<file path="config.mk">
export PLATFORM = asap7
export DESIGN_NAME = uart_rx_ctrl
export DESIGN_NICKNAME = d
export VERILOG_FILES = /design/src/rtl/uart_rx_ctrl.sv
export SDC_FILE = /design/constraint.sdc
export NUM_CORES = 1
export LEC_CHECK = 0
export ABC_AREA = 1
export BUFFER_PORTS_ARGS = -buffer_cell BUFx2_ASAP7_75t_R
export CAP_MARGIN = 20
export CORE_AREA = 1.5 1.5 12 12.2
export CORNER = BC
export CTS_CLUSTER_DIAMETER = 15
export DETAILED_ROUTE_END_ITERATION = 16
export DIE_AREA = 0 0 13.5 13.7
export PLACE_DENSITY = 0.77
export RECOVER_POWER = 100
export SETUP_SLACK_MARGIN = 10.0
export SYNTH_ARGS = -nofsm -noshare
export SYNTH_HDL_FRONTEND = slang
export SYNTH_SLANG_ARGS = --single-unit
</file>
<file path="constraint.sdc">
# times in ps, capacitances in fF
create_clock -name CLK -period 555 [get_ports CLK]
set_input_delay 55.5 -clock CLK [delete_from_list [all_inputs] [get_ports CLK]]
set_output_delay 55.5 -clock CLK [all_outputs]
set_load 2 [all_outputs]
</file>
<file path="src/rtl/uart_rx_ctrl.sv">
// uart_rx_ctrl: RX tick generation, config shadowing and frame FIFO
// between the UART receiver and the host register interface.
module uart_rx_ctrl #(
  parameter int DEPTH      = 4,
  parameter int PRESCALE_W = 8
) (
  input  logic                     CLK,
  input  logic                     RST,
  input  logic                     RX_EN,
  input  logic [PRESCALE_W-1:0]    PRESCALE,
  input  logic                     PARITY_EN_CFG,
  input  logic [7:0]               RXDATA,
  input  logic                     VALID_RX,
  input  logic                     PARITY_ERROR,
  input  logic                     STOP_ERROR,
  output logic                     RX_tick,
  output logic                     PARITY_EN,
  input  logic                     RD_EN,
  output logic [7:0]               RD_DATA,
  output logic                     RD_PERR,
  output logic                     RD_SERR,
  output logic                     RD_VALID,
  output logic                     EMPTY,
  output logic                     FULL,
  output logic [$clog2(DEPTH):0]   COUNT,
  output logic                     OVERRUN,
  input  logic                     CLR_OVR
);

  localparam int AW = $clog2(DEPTH);
  localparam int CW = AW + 1;

  typedef enum logic {OFF, RUN} state_t;

  state_t                state_q;
  state_t                state_d;
  logic [PRESCALE_W-1:0] sh_pre;
  logic [PRESCALE_W-1:0] tick_cnt;
  logic                  tick_q;
  logic                  vld_q;
  logic                  vld_prev;
  logic                  rx_edge;
  logic                  do_wr;
  logic                  do_rd;
  logic [AW-1:0]         wptr;
  logic [AW-1:0]         rptr;
  logic [CW-1:0]         count_q;
  logic [9:0]            mem [DEPTH];

  always_comb begin
    state_d = state_q;
    unique case (state_q)
      OFF: if (RX_EN)  state_d = RUN;
      RUN: if (!RX_EN) state_d = OFF;
      default: state_d = OFF;
    endcase
  end

  always_ff @(posedge CLK) begin
    if (!RST) begin
      state_q   <= OFF;
      sh_pre    <= '0;
      PARITY_EN <= 1'b0;
    end else begin
      state_q <= state_d;
      if (state_q == OFF && RX_EN) begin
        sh_pre    <= PRESCALE;
        PARITY_EN <= PARITY_EN_CFG;
      end
    end
  end

  always_ff @(posedge CLK) begin
    if (!RST || state_q != RUN) begin
      tick_cnt <= '0;
      tick_q   <= 1'b0;
    end else if (tick_cnt == sh_pre) begin
      tick_cnt <= '0;
      tick_q   <= 1'b1;
    end else begin
      tick_cnt <= tick_cnt + 1'b1;
      tick_q   <= 1'b0;
    end
  end

  // a tick computed in the last RUN cycle must not leak into OFF
  assign RX_tick = tick_q && (state_q == RUN);

  always_ff @(posedge CLK) begin
    if (!RST) begin
      vld_q    <= 1'b0;
      vld_prev <= 1'b0;
    end else begin
      vld_q    <= VALID_RX;
      vld_prev <= vld_q;
    end
  end

  assign rx_edge = vld_q && !vld_prev && (state_q == RUN);
  assign EMPTY   = (count_q == '0);
  assign FULL    = (count_q == CW'(DEPTH));
  assign do_rd   = RD_EN && !EMPTY;
  assign do_wr   = rx_edge && (!FULL || do_rd);
  assign COUNT   = count_q;

  always_ff @(posedge CLK) begin
    if (do_wr) mem[wptr] <= {STOP_ERROR, PARITY_ERROR, RXDATA};
  end

  always_ff @(posedge CLK) begin
    if (!RST) begin
      wptr     <= '0;
      rptr     <= '0;
      count_q  <= '0;
      RD_DATA  <= 8'h00;
      RD_PERR  <= 1'b0;
      RD_SERR  <= 1'b0;
      RD_VALID <= 1'b0;
      OVERRUN  <= 1'b0;
    end else begin
      RD_VALID <= do_rd;
      if (do_wr) wptr <= wptr + 1'b1;
      if (do_rd) begin
        rptr <= rptr + 1'b1;
        {RD_SERR, RD_PERR, RD_DATA} <= mem[rptr];
      end
      unique case ({do_wr, do_rd})
        2'b10:   count_q <= count_q + 1'b1;
        2'b01:   count_q <= count_q - 1'b1;
        default: count_q <= count_q;
      endcase
      // a new drop outranks a clear in the same cycle
      if (rx_edge && !do_wr) OVERRUN <= 1'b1;
      else if (CLR_OVR)      OVERRUN <= 1'b0;
    end
  end

endmodule

</file>
==> results of run 1 <==
[cell type report]
class / instances / area share, %
clock inverter: 4 / 1.04
tap: 78 / 3.97
inverter: 44 / 3.46
sequential: 80 / 40.7
clock buffer: 12 / 2.16
multi-input combinational: 252 / 43.2
timing repair buffer: 43 / 5.47
[metal layers]
layer	wire, microns	up-vias	share of wire, %
M2	363	1687	42
M4	69	36	8.0
M5	32	0	3.7
M7	0	-	0
M1	-	1350	-
M3	399	121	46
M6	0	0	0
[power by group through the flow]
stage                     sequential [uW]  clock, uW  combinational (uW)
after CTS                             260        140                90.9
after floorplan                       264          0                81.5
after detailed placement              268          0                90.6
after global placement                268          0                89.7
after global routing                  261        146                94.2
final                                 259        138                90.3
[metrics by stage]
step	hold WS, ps	setup slack (ps)	cells	cell area [sq um]
6_report	16.3	290	513	57.3
5_1_grt	11.9	278	513	57.3
4_1_cts	14.5	306	513	57.7
3_5_place_dp	44.4	310	497	55.8
3_3_place_gp	44.3	311	497	55.8
2_1_floorplan	43.3	366	397	52.5
[state kept, by name (all words and copies together) (netlist names), 2 cells and up]
register  flops
mem          40
RD_DATA       8
sh_pre        8
tick_cnt      8
COUNT         3
rptr          2
wptr          2
[worst paths after layout]
check	endpoint	start	cells past startpoint
worst max-delay path	COUNT[1]$_SDFFE_PN0P_	COUNT[1]$_SDFFE_PN0P_	7
worst min-delay path	vld_q$_SDFF_PN0_	VALID_RX	2
worst max register to register	COUNT[1]$_SDFFE_PN0P_	COUNT[1]$_SDFFE_PN0P_	7
worst min register to register	mem[2][8]$_DFFE_PP_	mem[2][8]$_DFFE_PP_	2
[layout by cell type (no fill, tap or decap), drive strengths merged]
cell type / netlist / final
BUF: 21 / 55
OR2: 1 / 1
AND2: 18 / 18
OAI21: 6 / 6
NAND3: 3 / 3
NOR3: 6 / 6
NOR2: 37 / 37
OA21: 28 / 28
OA211: 10 / 10
AND3: 4 / 4
OR3: 2 / 2
NAND2: 41 / 41
AOI21: 4 / 4
AO21: 79 / 79
DFFHQN: 80 / 80
CKINVDC: 0 / 1
OR4: 2 / 2
XOR2: 10 / 10
INV: 44 / 47
XNOR2: 1 / 1
[worst max-delay path, stage by stage (launching register included)]
cell      delay (ps)
DFFHQNx1          62
NAND2x1           17
OAI21x1           48
INVx1             52
NAND2x1           26
XOR2x2            29
NAND2x1            8
AOI21x1            8
[cells by family after synthesis]
group           synth area share, %
buf+inv                        7.89
xor+xnor                       3.36
compound gates                 23.1
simple gates                   21.2
flops                          44.4
[synth_stat cells]
master	instances	area share, %
AO21x2	1	0.19
OR2x2	1	0.17
OA21x2	28	5.4
NAND3x1	2	0.61
AND2x2	17	2.8
INVx5	1	0.19
AOI21x1	4	0.89
NAND2x2	1	0.28
OA211x2	10	2.2
OR3x1	2	0.33
AND3x1	4	0.67
AND2x4	1	0.28
NOR2x2	2	0.56
INVx1	41	3.4
NOR3x2	1	0.56
DFFHQNx1	80	44
INVx2	1	0.11
NOR2x1	35	5.8
XNOR2x2	1	0.31
BUFx3	4	0.67
INVx6	1	0.22
AO21x1	78	13
NAND3x2	1	0.56
NAND2x1	40	6.7
NOR3x1	5	1.5
BUFx6f	4	1.1
XOR2x2	10	3.1
OR4x1	2	0.39
OAI21x1	6	1.3
BUFx12f	1	0.50
BUFx2	12	1.7
==> impl_metrics.yaml, run 1 <==
layout:
  multi_input_area_sq_um: 24.8
  antenna_cells: 0
  layout.nets: 455
  syn_to_final_growth_pct: 9.22
  fin_util_pct: 52.0
  fillCellCount: 588
  seqCellArea_sq_um: 23.3
  drive_gt1_share_pct: 30.3
synth:
  yosys_warnings: 1
  synth_area_per_cell_sq_um: 0.132
  ys_seq_area_share_pct: 44.4
  yosys.cell_types.count: 31
  synth_seq_cells: 80
  synth_fp_nets: 422
  syn_inst: 397
  synthesis.area_sq_um: 52.5
global_route:
  use_m2_pct: 13.1
  m3_usage_pct: 11.0
  grt_pass1_vias: 3120
  track_usage_pct: 5.86
  m4_usage_pct: 2.48
  grt-busiest-layer: "M2"
  grt_max_degree: 23
  overflow: 0
  grt_pass1_wl_microns: 1430
drt:
  drc_errors: 0
  avgRoutedWirePerCell_microns: 1.69
  vias_per_cell: 6.23
  totalWireLength_microns: 865
  drt_iter0_drc: 51
  num_vias: 3194
  first_pass_iters: 3
  ant_nets: 0
clock_network:
  cts_buffer_depth: 2
  ctsResizeCount: 0
  path_clk_slew_ps: 30
  clkLatencyLatePin_ps: 49
  ctsHtreeMaxLevel: 3
  cts_tree: "built"
  clkSinkCount: 80
  cts_buffers: 9
  cts_setup_buffers: 0
  holdBufCountCts: 0
  cts_root_buf: "BUFx2"
timing:
  slew_violations: 0
  skew_ps: 4.38
  relSlewSlack_pct: 57.0
  setup_tns_ps: 0
  setup_viol: 0
  fin_crit_sh_pct: 47.8
  timing.final.crit_period_ps: 265
  tightest_slew_ps: 137
  rsz0062_at_grt: "false"
  finalHoldViolations: 0
  fmax_mhz: 3770
power_and_ir_drop:
  pwr-share-clk_pct: 28.4
  p_per_area_nw_per_um2: 8510
  seq_power_share_pct: 53.1
  comb_power_share_pct: 18.5
  peakVddDrop_mv: 3.33
  switching_power_uw: 132
  p_leak_uw: 0.0347
  total_power_uw: 488
  p_sw_share_pct: 27.1
  intPower_uw: 356
run:
  drv_cap: 0
critical_path:
  required_ps: 594
  cp-end-kind: "flip-flop"
  cp.arrival_ps: 304
  worstSetupPathType: "reg2reg"
  crit_path_start_kind: "flip-flop"
  r2r_setup_slack_ps: 290
  crit_fanout: 16
die:
  coreArea_sq_um: 110
  io_pins: 44
  die_height_microns: 13.7
  start_util_pct: 47.6
  die_w_microns: 13.5
  core.rowCount: 39
  die_area_sq_um: 185
worst_hold_path:
  min_path_type: "in2reg"
placement:
  port_buffers: 43
  gp_congestion: 0.499
  dp_hpwl_microns: 622
run_status:
  status: "finished clean"
Power figures use the tool's default switching activity.
==> run 2: changes to the inputs <==
--- a/config.mk
+++ b/config.mk
@@ -5,15 +5,15 @@
 export SDC_FILE = /design/constraint.sdc
 export NUM_CORES = 1
 export LEC_CHECK = 0
-export ABC_AREA = 1
+export ABC_AREA = 0
 export BUFFER_PORTS_ARGS = -buffer_cell BUFx2_ASAP7_75t_R
 export CAP_MARGIN = 20
-export CORE_AREA = 1.5 1.5 12 12.2
+export CORE_AREA = 1.5 1.5 11.9 12.1
 export CORNER = BC
 export CTS_CLUSTER_DIAMETER = 15
 export DETAILED_ROUTE_END_ITERATION = 16
-export DIE_AREA = 0 0 13.5 13.7
-export PLACE_DENSITY = 0.77
+export DIE_AREA = 0 0 13.4 13.6
+export PLACE_DENSITY = 0.8
 export RECOVER_POWER = 100
 export SETUP_SLACK_MARGIN = 10.0
 export SYNTH_ARGS = -nofsm -noshare
==> constraint.sdc (replaced) <==
# times in ps, capacitances in fF
create_clock -name CLK -period 230 [get_ports CLK]
set_input_delay 23 -clock CLK [delete_from_list [all_inputs] [get_ports CLK]]
set_output_delay 23 -clock CLK [all_outputs]
set_load 2 [all_outputs]
==> run 2 against run 1 <==
Register-to-register slack lost 270 ps. Hold slack lost 11 ps. Total power up 130%. Clock skew is 0.064 ps higher. Fmax rose by 29%. First-iteration DRC count is 2.0% higher. Critical path depth down 1. Global-route usage increased by 0.18 points. Clock power grew to 2.7 times the previous value. Final area rose by 5.3%. Critical path type unchanged. Critical endpoint is now mem[1][5]$_DFFE_PP_. Largest power group unchanged. Highest routed layer unchanged.
==> impl_metrics.yaml, run 2 <==
synth:
  synthFlopType: "DFFHQNx1"
  synthTopCellsByArea: "DFFHQNx1, NAND2x1, OA21x2"
  synth_area_per_cell_sq_um: 0.133
  synth_seq_cells: 80
  synth_area_leader_cell: "DFFHQNx1"
  synthesis.area_sq_um: 51.9
  yosys-top-cells-count: "NAND2x1, DFFHQNx1, OA21x2"
  ys_async_sr_fraction_pct: 0
  ys_seq_area_share_pct: 45.0
  syn_inst: 389
  yosys.cell_types.count: 24
  synth_fp_nets: 414
  synthDominantCellAreaShare_pct: 45.0
  yosysMostFrequentCell: "NAND2x1"
  yosys_warnings: 1
critical_path:
  required_ps: 271
  cp-end-kind: "flip-flop"
  r2r_cells: 6
  path_buf_inv: 2
  crit_path_cell_trace: "INVx4 > AND4x1 > OR4x1 > BUFx3 > NAND2x1 > OA21x2"
  crit_fanout: 20
  reg2reg_to: "mem[1][5]$_DFFE_PP_"
  slowest_delay_ps: 63
  cp.arrival_ps: 247
  worstSetupPathType: "reg2reg"
  cpLargestDelayFamily: "simple AND/OR/NAND/NOR gates"
  worstReg2RegStart: "COUNT[2]$_SDFFE_PN0P_"
  crit_path_start_kind: "flip-flop"
  r2r_setup_slack_ps: 24
  cpMaxStageDelayCell: "DFFHQNx1"
drt:
  vias_per_cell: 6.29
  avgRoutedWirePerCell_microns: 1.58
  num_vias: 3438
  first_pass_iters: 3
  drt_iter0_drc: 52
  drc_errors: 0
  ant_nets: 0
  totalWireLength_microns: 866
layout:
  layout_common_cells: "BUFx2, NAND2x1, DFFHQNx1"
  largest_reg_flops: 40
  layout.nets: 491
  final_common_cell: "BUFx2"
  drive_gt1_share_pct: 44.4
  antenna_cells: 0
  fin_cells: 547
  syn_to_final_growth_pct: 16.4
  top_register: "mem"
timing:
  fin_crit_sh_pct: 89.5
  rsz0062_at_grt: "false"
  relSlewSlack_pct: 66.0
  tightest_slew_ps: 109
  skew_ps: 4.45
  setup_tns_ps: 0
  slew_violations: 0
  setup_viol: 0
  timing.final.crit_period_ps: 206
  fmax_mhz: 4860
  finalHoldViolations: 0
placement:
  dp_hpwl_microns: 587
  port_buffers: 43
  dp.cells: 494
  gp_congestion: 0.515
clock_network:
  ctsResizeCount: 0
  ctsHtreeMaxLevel: 3
  cts_buffers: 9
  cts_root_buf: "BUFx2"
  path_clk_slew_ps: 30
  clkSinkCount: 80
  cts_tree: "built"
  clkLatencyLatePin_ps: 48
  cts_buffer_depth: 2
die:
  die_area_sq_um: 182
  start_util_pct: 48.8
  die_height_microns: 13.6
  io_pins: 44
  die_w_microns: 13.4
  core.rowCount: 38
  coreArea_sq_um: 106
global_route:
  grt_pass1_vias: 3277
  grt_pass1_wl_microns: 1440
  grt_max_degree: 32
  track_usage_pct: 6.04
  overflow: 0
worst_hold_path:
  min_path_type: "in2reg"
  hp-start: "PRESCALE[2]"
  whs_path_depth: 3
  whs_endpoint: "sh_pre[2]$_SDFFE_PN0P_"
power_and_ir_drop:
  p_per_area_nw_per_um2: 18600
  p_leak_uw: 0.0380
  peakVddDrop_mv: 11.5
run:
  drv_cap: 0
run_status:
  status: "finished clean"
==> run 2: changes by cell type in the layout (fill, tap and decap cells not counted), sizes merged, moves of 9 or more <==
cell   change
BUF       +52
NAND2     +41
AO21      -74
AND3       +9
OA21      +19
AND4      +10
NOR2      -33
OA211     +19
==> run 2: worst reg2reg max path: stages (launching register included) <==
cell      delay, ps
DFFHQNx1         63
INVx4            11
AND4x1           29
OR4x1            31
BUFx3            27
NAND2x1          21
OA21x2           17
==> run 2: timing repair <==
| action | 4_1_cts | 5_1_grt |
|---|---|---|
| hold buffers | 26 | 11 |
| setup buffers | 0 | 0 |
| hold endpoints to repair | 53 | 39 |
==> run 2: per-layer routing <==
metal,track usage [%],up-vias,routed length [microns]
M5,2.47,0,32
M4,2.18,34,66
M3,11.3,156,398
M2,13.7,1813,369
M1,-,1435,-
M7,0,-,0
M6,0,0,0
==> run 2: final cells by class <==
| type | instances | area, sq um |
|---|---|---|
| multi-input cells | 241 | 24.2 |
| well taps | 76 | 2.22 |
| flip-flops and latches | 80 | 23.3 |
| inverters | 41 | 1.84 |
| fillers | 513 | 46.0 |
| clock inverters | 2 | 0.175 |
| repair buffers | 93 | 6.90 |
| clock buffers | 14 | 1.75 |
==> run 2: stage by stage <==
step           total power, uW  setup slack, ps  cell area, sq um  hold slack (ps)  util [%]
6_report                  1130             24.2              60.4             5.26      56.8
5_1_grt                   1160             18.8              60.4            0.676      56.8
4_1_cts                   1130             27.4              59.7           0.0918      56.1
3_5_place_dp               753             27.8              55.8             37.0      52.5
3_3_place_gp               752             31.7              55.8             36.9      52.5
2_1_floorplan              729             45.2              51.9             25.2         -
==> run 2: cells by family after synthesis <==
| kind of cell | after synthesis | synth area share [%] |
|---|---|---|
| compound gates | 88 | 18.2 |
| xor+xnor | 11 | 3.40 |
| buf+inv | 68 | 8.40 |
| flops | 80 | 45.0 |
| simple gates | 142 | 25.0 |
==> run 2: how the worst max path moves through the flow <==
stage                                     start                   to  slack [ps]  depth (start not counted)
after detailed placement  COUNT[2]$_SDFFE_PN0P_  mem[0][3]$_DFFE_PP_          28                          6
after floorplan              state_q$_SDFF_PN0_  mem[2][0]$_DFFE_PP_          45                          7
after global routing      COUNT[2]$_SDFFE_PN0P_  mem[0][4]$_DFFE_PP_          19                          6
after CTS                 COUNT[2]$_SDFFE_PN0P_  mem[0][3]$_DFFE_PP_          27                          6
after global placement    COUNT[2]$_SDFFE_PN0P_  mem[2][9]$_DFFE_PP_          32                          6
final                     COUNT[2]$_SDFFE_PN0P_  mem[1][5]$_DFFE_PP_          24                          6
==> run 2: report_power, final <==
part	internal [uW]	switching (uW)	leakage (uW)	total, uW
sequential	559	28.6	0.0125	588
combinational	98.1	61.7	0.0239	160
clock	191	188	0.00157	379
==> run 3: changes to the inputs <==
--- a/config.mk
+++ b/config.mk
@@ -10,11 +10,10 @@
 export CAP_MARGIN = 20
 export CORE_AREA = 1.5 1.5 11.9 12.1
 export CORNER = BC
-export CTS_CLUSTER_DIAMETER = 15
+export CTS_CLUSTER_DIAMETER = 20
 export DETAILED_ROUTE_END_ITERATION = 16
 export DIE_AREA = 0 0 13.4 13.6
-export PLACE_DENSITY = 0.8
-export RECOVER_POWER = 100
+export PLACE_DENSITY = 0.78
 export SETUP_SLACK_MARGIN = 10.0
 export SYNTH_ARGS = -nofsm -noshare
 export SYNTH_HDL_FRONTEND = slang
==> constraint.sdc (replaced) <==
# times in ps, capacitances in fF
create_clock -name CLK -period 190 [get_ports CLK]
set_input_delay 19 -clock CLK [delete_from_list [all_inputs] [get_ports CLK]]
set_output_delay 19 -clock CLK [all_outputs]
set_load 2 [all_outputs]
==> run 3 against run 2 <==
First-iteration DRC count unchanged. Global-route usage increased by 0.37 points. Final area increased by 4.5%. Sequential share of layout area decreased by 1.6 points. Critical path depth unchanged. Die area unchanged. Critical endpoint is now mem[3][4]$_DFFE_PP_. Flip-flop and latch count unchanged. Wire length increased by 6.9%. Clock skew increased by 1.5 ps. Cell count increased by 4.6%. Largest cell class unchanged. Combinational power increased by 28%.
==> impl_metrics.yaml, run 3 (same netlist as run 2, synthesis figures left out) <==
timing:
  rsz0062_at_grt: "true"
  skew_ps: 5.96
  setup_tns_ps: 0
  timing.final.crit_period_ps: 175
  slew_violations: 0
  finalHoldViolations: 0
  fin_crit_sh_pct: 92.3
  setup_ws_ps: 14.7
  setup_viol: 0
  fmax_mhz: 5700
  tightest_slew_ps: 54.1
  relSlewSlack_pct: 83.1
  hold_ws_ps: 4.82
critical_path:
  r2r_cells: 6
  crit_path_start_kind: "flip-flop"
  worstSetupPathType: "reg2reg"
  cp-end-kind: "flip-flop"
  crit_fanout: 21
  required_ps: 233
  cp.arrival_ps: 218
clock_network:
  cts_tree: "built"
  cts_root_buf: "BUFx2"
  cts_buffers: 9
  ctsHtreeMaxLevel: 3
  cts_buffer_depth: 2
  clkSinkCount: 80
  path_clk_slew_ps: 36
  clkLatencyLatePin_ps: 52
global_route:
  m3_usage_pct: 13.0
  grt_pass1_vias: 3397
  overflow: 0
  grt_max_degree: 31
  track_usage_pct: 6.41
  grt_pass1_wl_microns: 1520
  m4_usage_pct: 2.02
  use_m2_pct: 13.4
  grt-busiest-layer: "M2"
placement:
  dp_hpwl_microns: 611
  port_buffers: 43
  pre_cts_slack_ps: 12.5
  gp_congestion: 0.492
die:
  die_area_sq_um: 182
  core.rowCount: 38
  die_height_microns: 13.6
  coreArea_sq_um: 106
  start_util_pct: 48.8
  io_pins: 44
  die_w_microns: 13.4
drt:
  route.m3.wl_microns: 457
  vias_per_cell: 6.23
  num_vias: 3566
  wl_m2_microns: 371
  totalWireLength_microns: 926
  drt_iter0_drc: 52
  drc_errors: 0
  avgRoutedWirePerCell_microns: 1.62
  ant_nets: 0
  m4_length_microns: 58
  first_pass_iters: 2
layout:
  final_common_cell: "BUFx2"
  syn_to_final_growth_pct: 21.6
  layout_common_cells: "BUFx2, NAND2x1, DFFHQNx1"
  antenna_cells: 0
  fillCellCount: 551
  layout.nets: 516
  top_register: "mem"
  fin_util_pct: 59.3
  largest_reg_flops: 40
  drive_gt1_share_pct: 47.6
power_and_ir_drop:
  total_power_uw: 1350
  p_per_area_nw_per_um2: 21400
  p_leak_uw: 0.0413
  peakVddDrop_mv: 7.44
worst_hold_path:
  whs_path_depth: 4
  min_path_type: "in2reg"
run_status:
  status: "finished clean"
run:
  drv_cap: 0
[run 3: changes by cell type in the layout (fill, tap and decap cells not counted)]
cell and change:
BUFx3 +12, BUFx6f +6, BUFx2 +6, BUFx4f -1, DFFHQNx1 -2, BUFx12 -2, CKINVDCx5p33 +2, INVx6 +1
INVx8 +1, DFFHQNx2 +2
[run 3: final timing paths]
path	start	endpoint	slack [ps]
setup / recovery	COUNT[2]$_SDFFE_PN0P_	mem[3][4]$_DFFE_PP_	15
hold / removal	RXDATA[3]	mem[3][3]$_DFFE_PP_	5
setup reg to reg	COUNT[2]$_SDFFE_PN0P_	mem[3][4]$_DFFE_PP_	15
hold reg to reg	mem[1][8]$_DFFE_PP_	mem[1][8]$_DFFE_PP_	46
[run 3: layout make-up]
type | count | area, sq um | area share [%]
clock inverters | 6 | 1.08 | 1.71
flip-flops and latches | 80 | 23.4 | 37.0
clock buffers | 10 | 1.09 | 1.73
multi-input cells | 241 | 24.2 | 38.3
well taps | 76 | 2.22 | 3.51
repair buffers | 118 | 9.33 | 14.8
inverters | 41 | 1.84 | 2.91
[run 3: timing repair]
action	4_1_cts	5_1_grt
hold endpoints to repair	55	0
hold buffers	49	0
pin swaps	0	2
setup endpoints to repair	1	11
setup buffers	0	5
gates resized for setup	1	1
[run 3: power breakdown]
| part | switching [uW] | total [uW] | internal (uW) | leakage, uW |
|---|---|---|---|---|
| combinational | 78.0 | 205 | 127 | 0.0273 |
| sequential | 34.2 | 712 | 678 | 0.0126 |
| clock | 265 | 431 | 166 | 0.00139 |
[run 3: worst max-delay path, cell delays in order (launching register included)]
cell      delay [ps]
DFFHQNx2          54
INVx4              8
AND4x1            19
OR4x1             31
BUFx6f            21
NAND2x1           12
OA21x2            17
[run 3: per-layer routing]
layer  part of all wire (%)  up-vias
M1                        -     1485
M2                       40     1904
M3                       49      142
M4                      6.3       35
M5                      4.1        0
M6                        0        0
M7                        0        -
[run 3: through the flow]
stage / cell area, sq um / std cells
finish: 63.1 / 572
global route: 63.1 / 572
CTS: 62.7 / 567
detailed placement: 56.8 / 502
global placement: 56.8 / 502
floorplan: 51.9 / 389
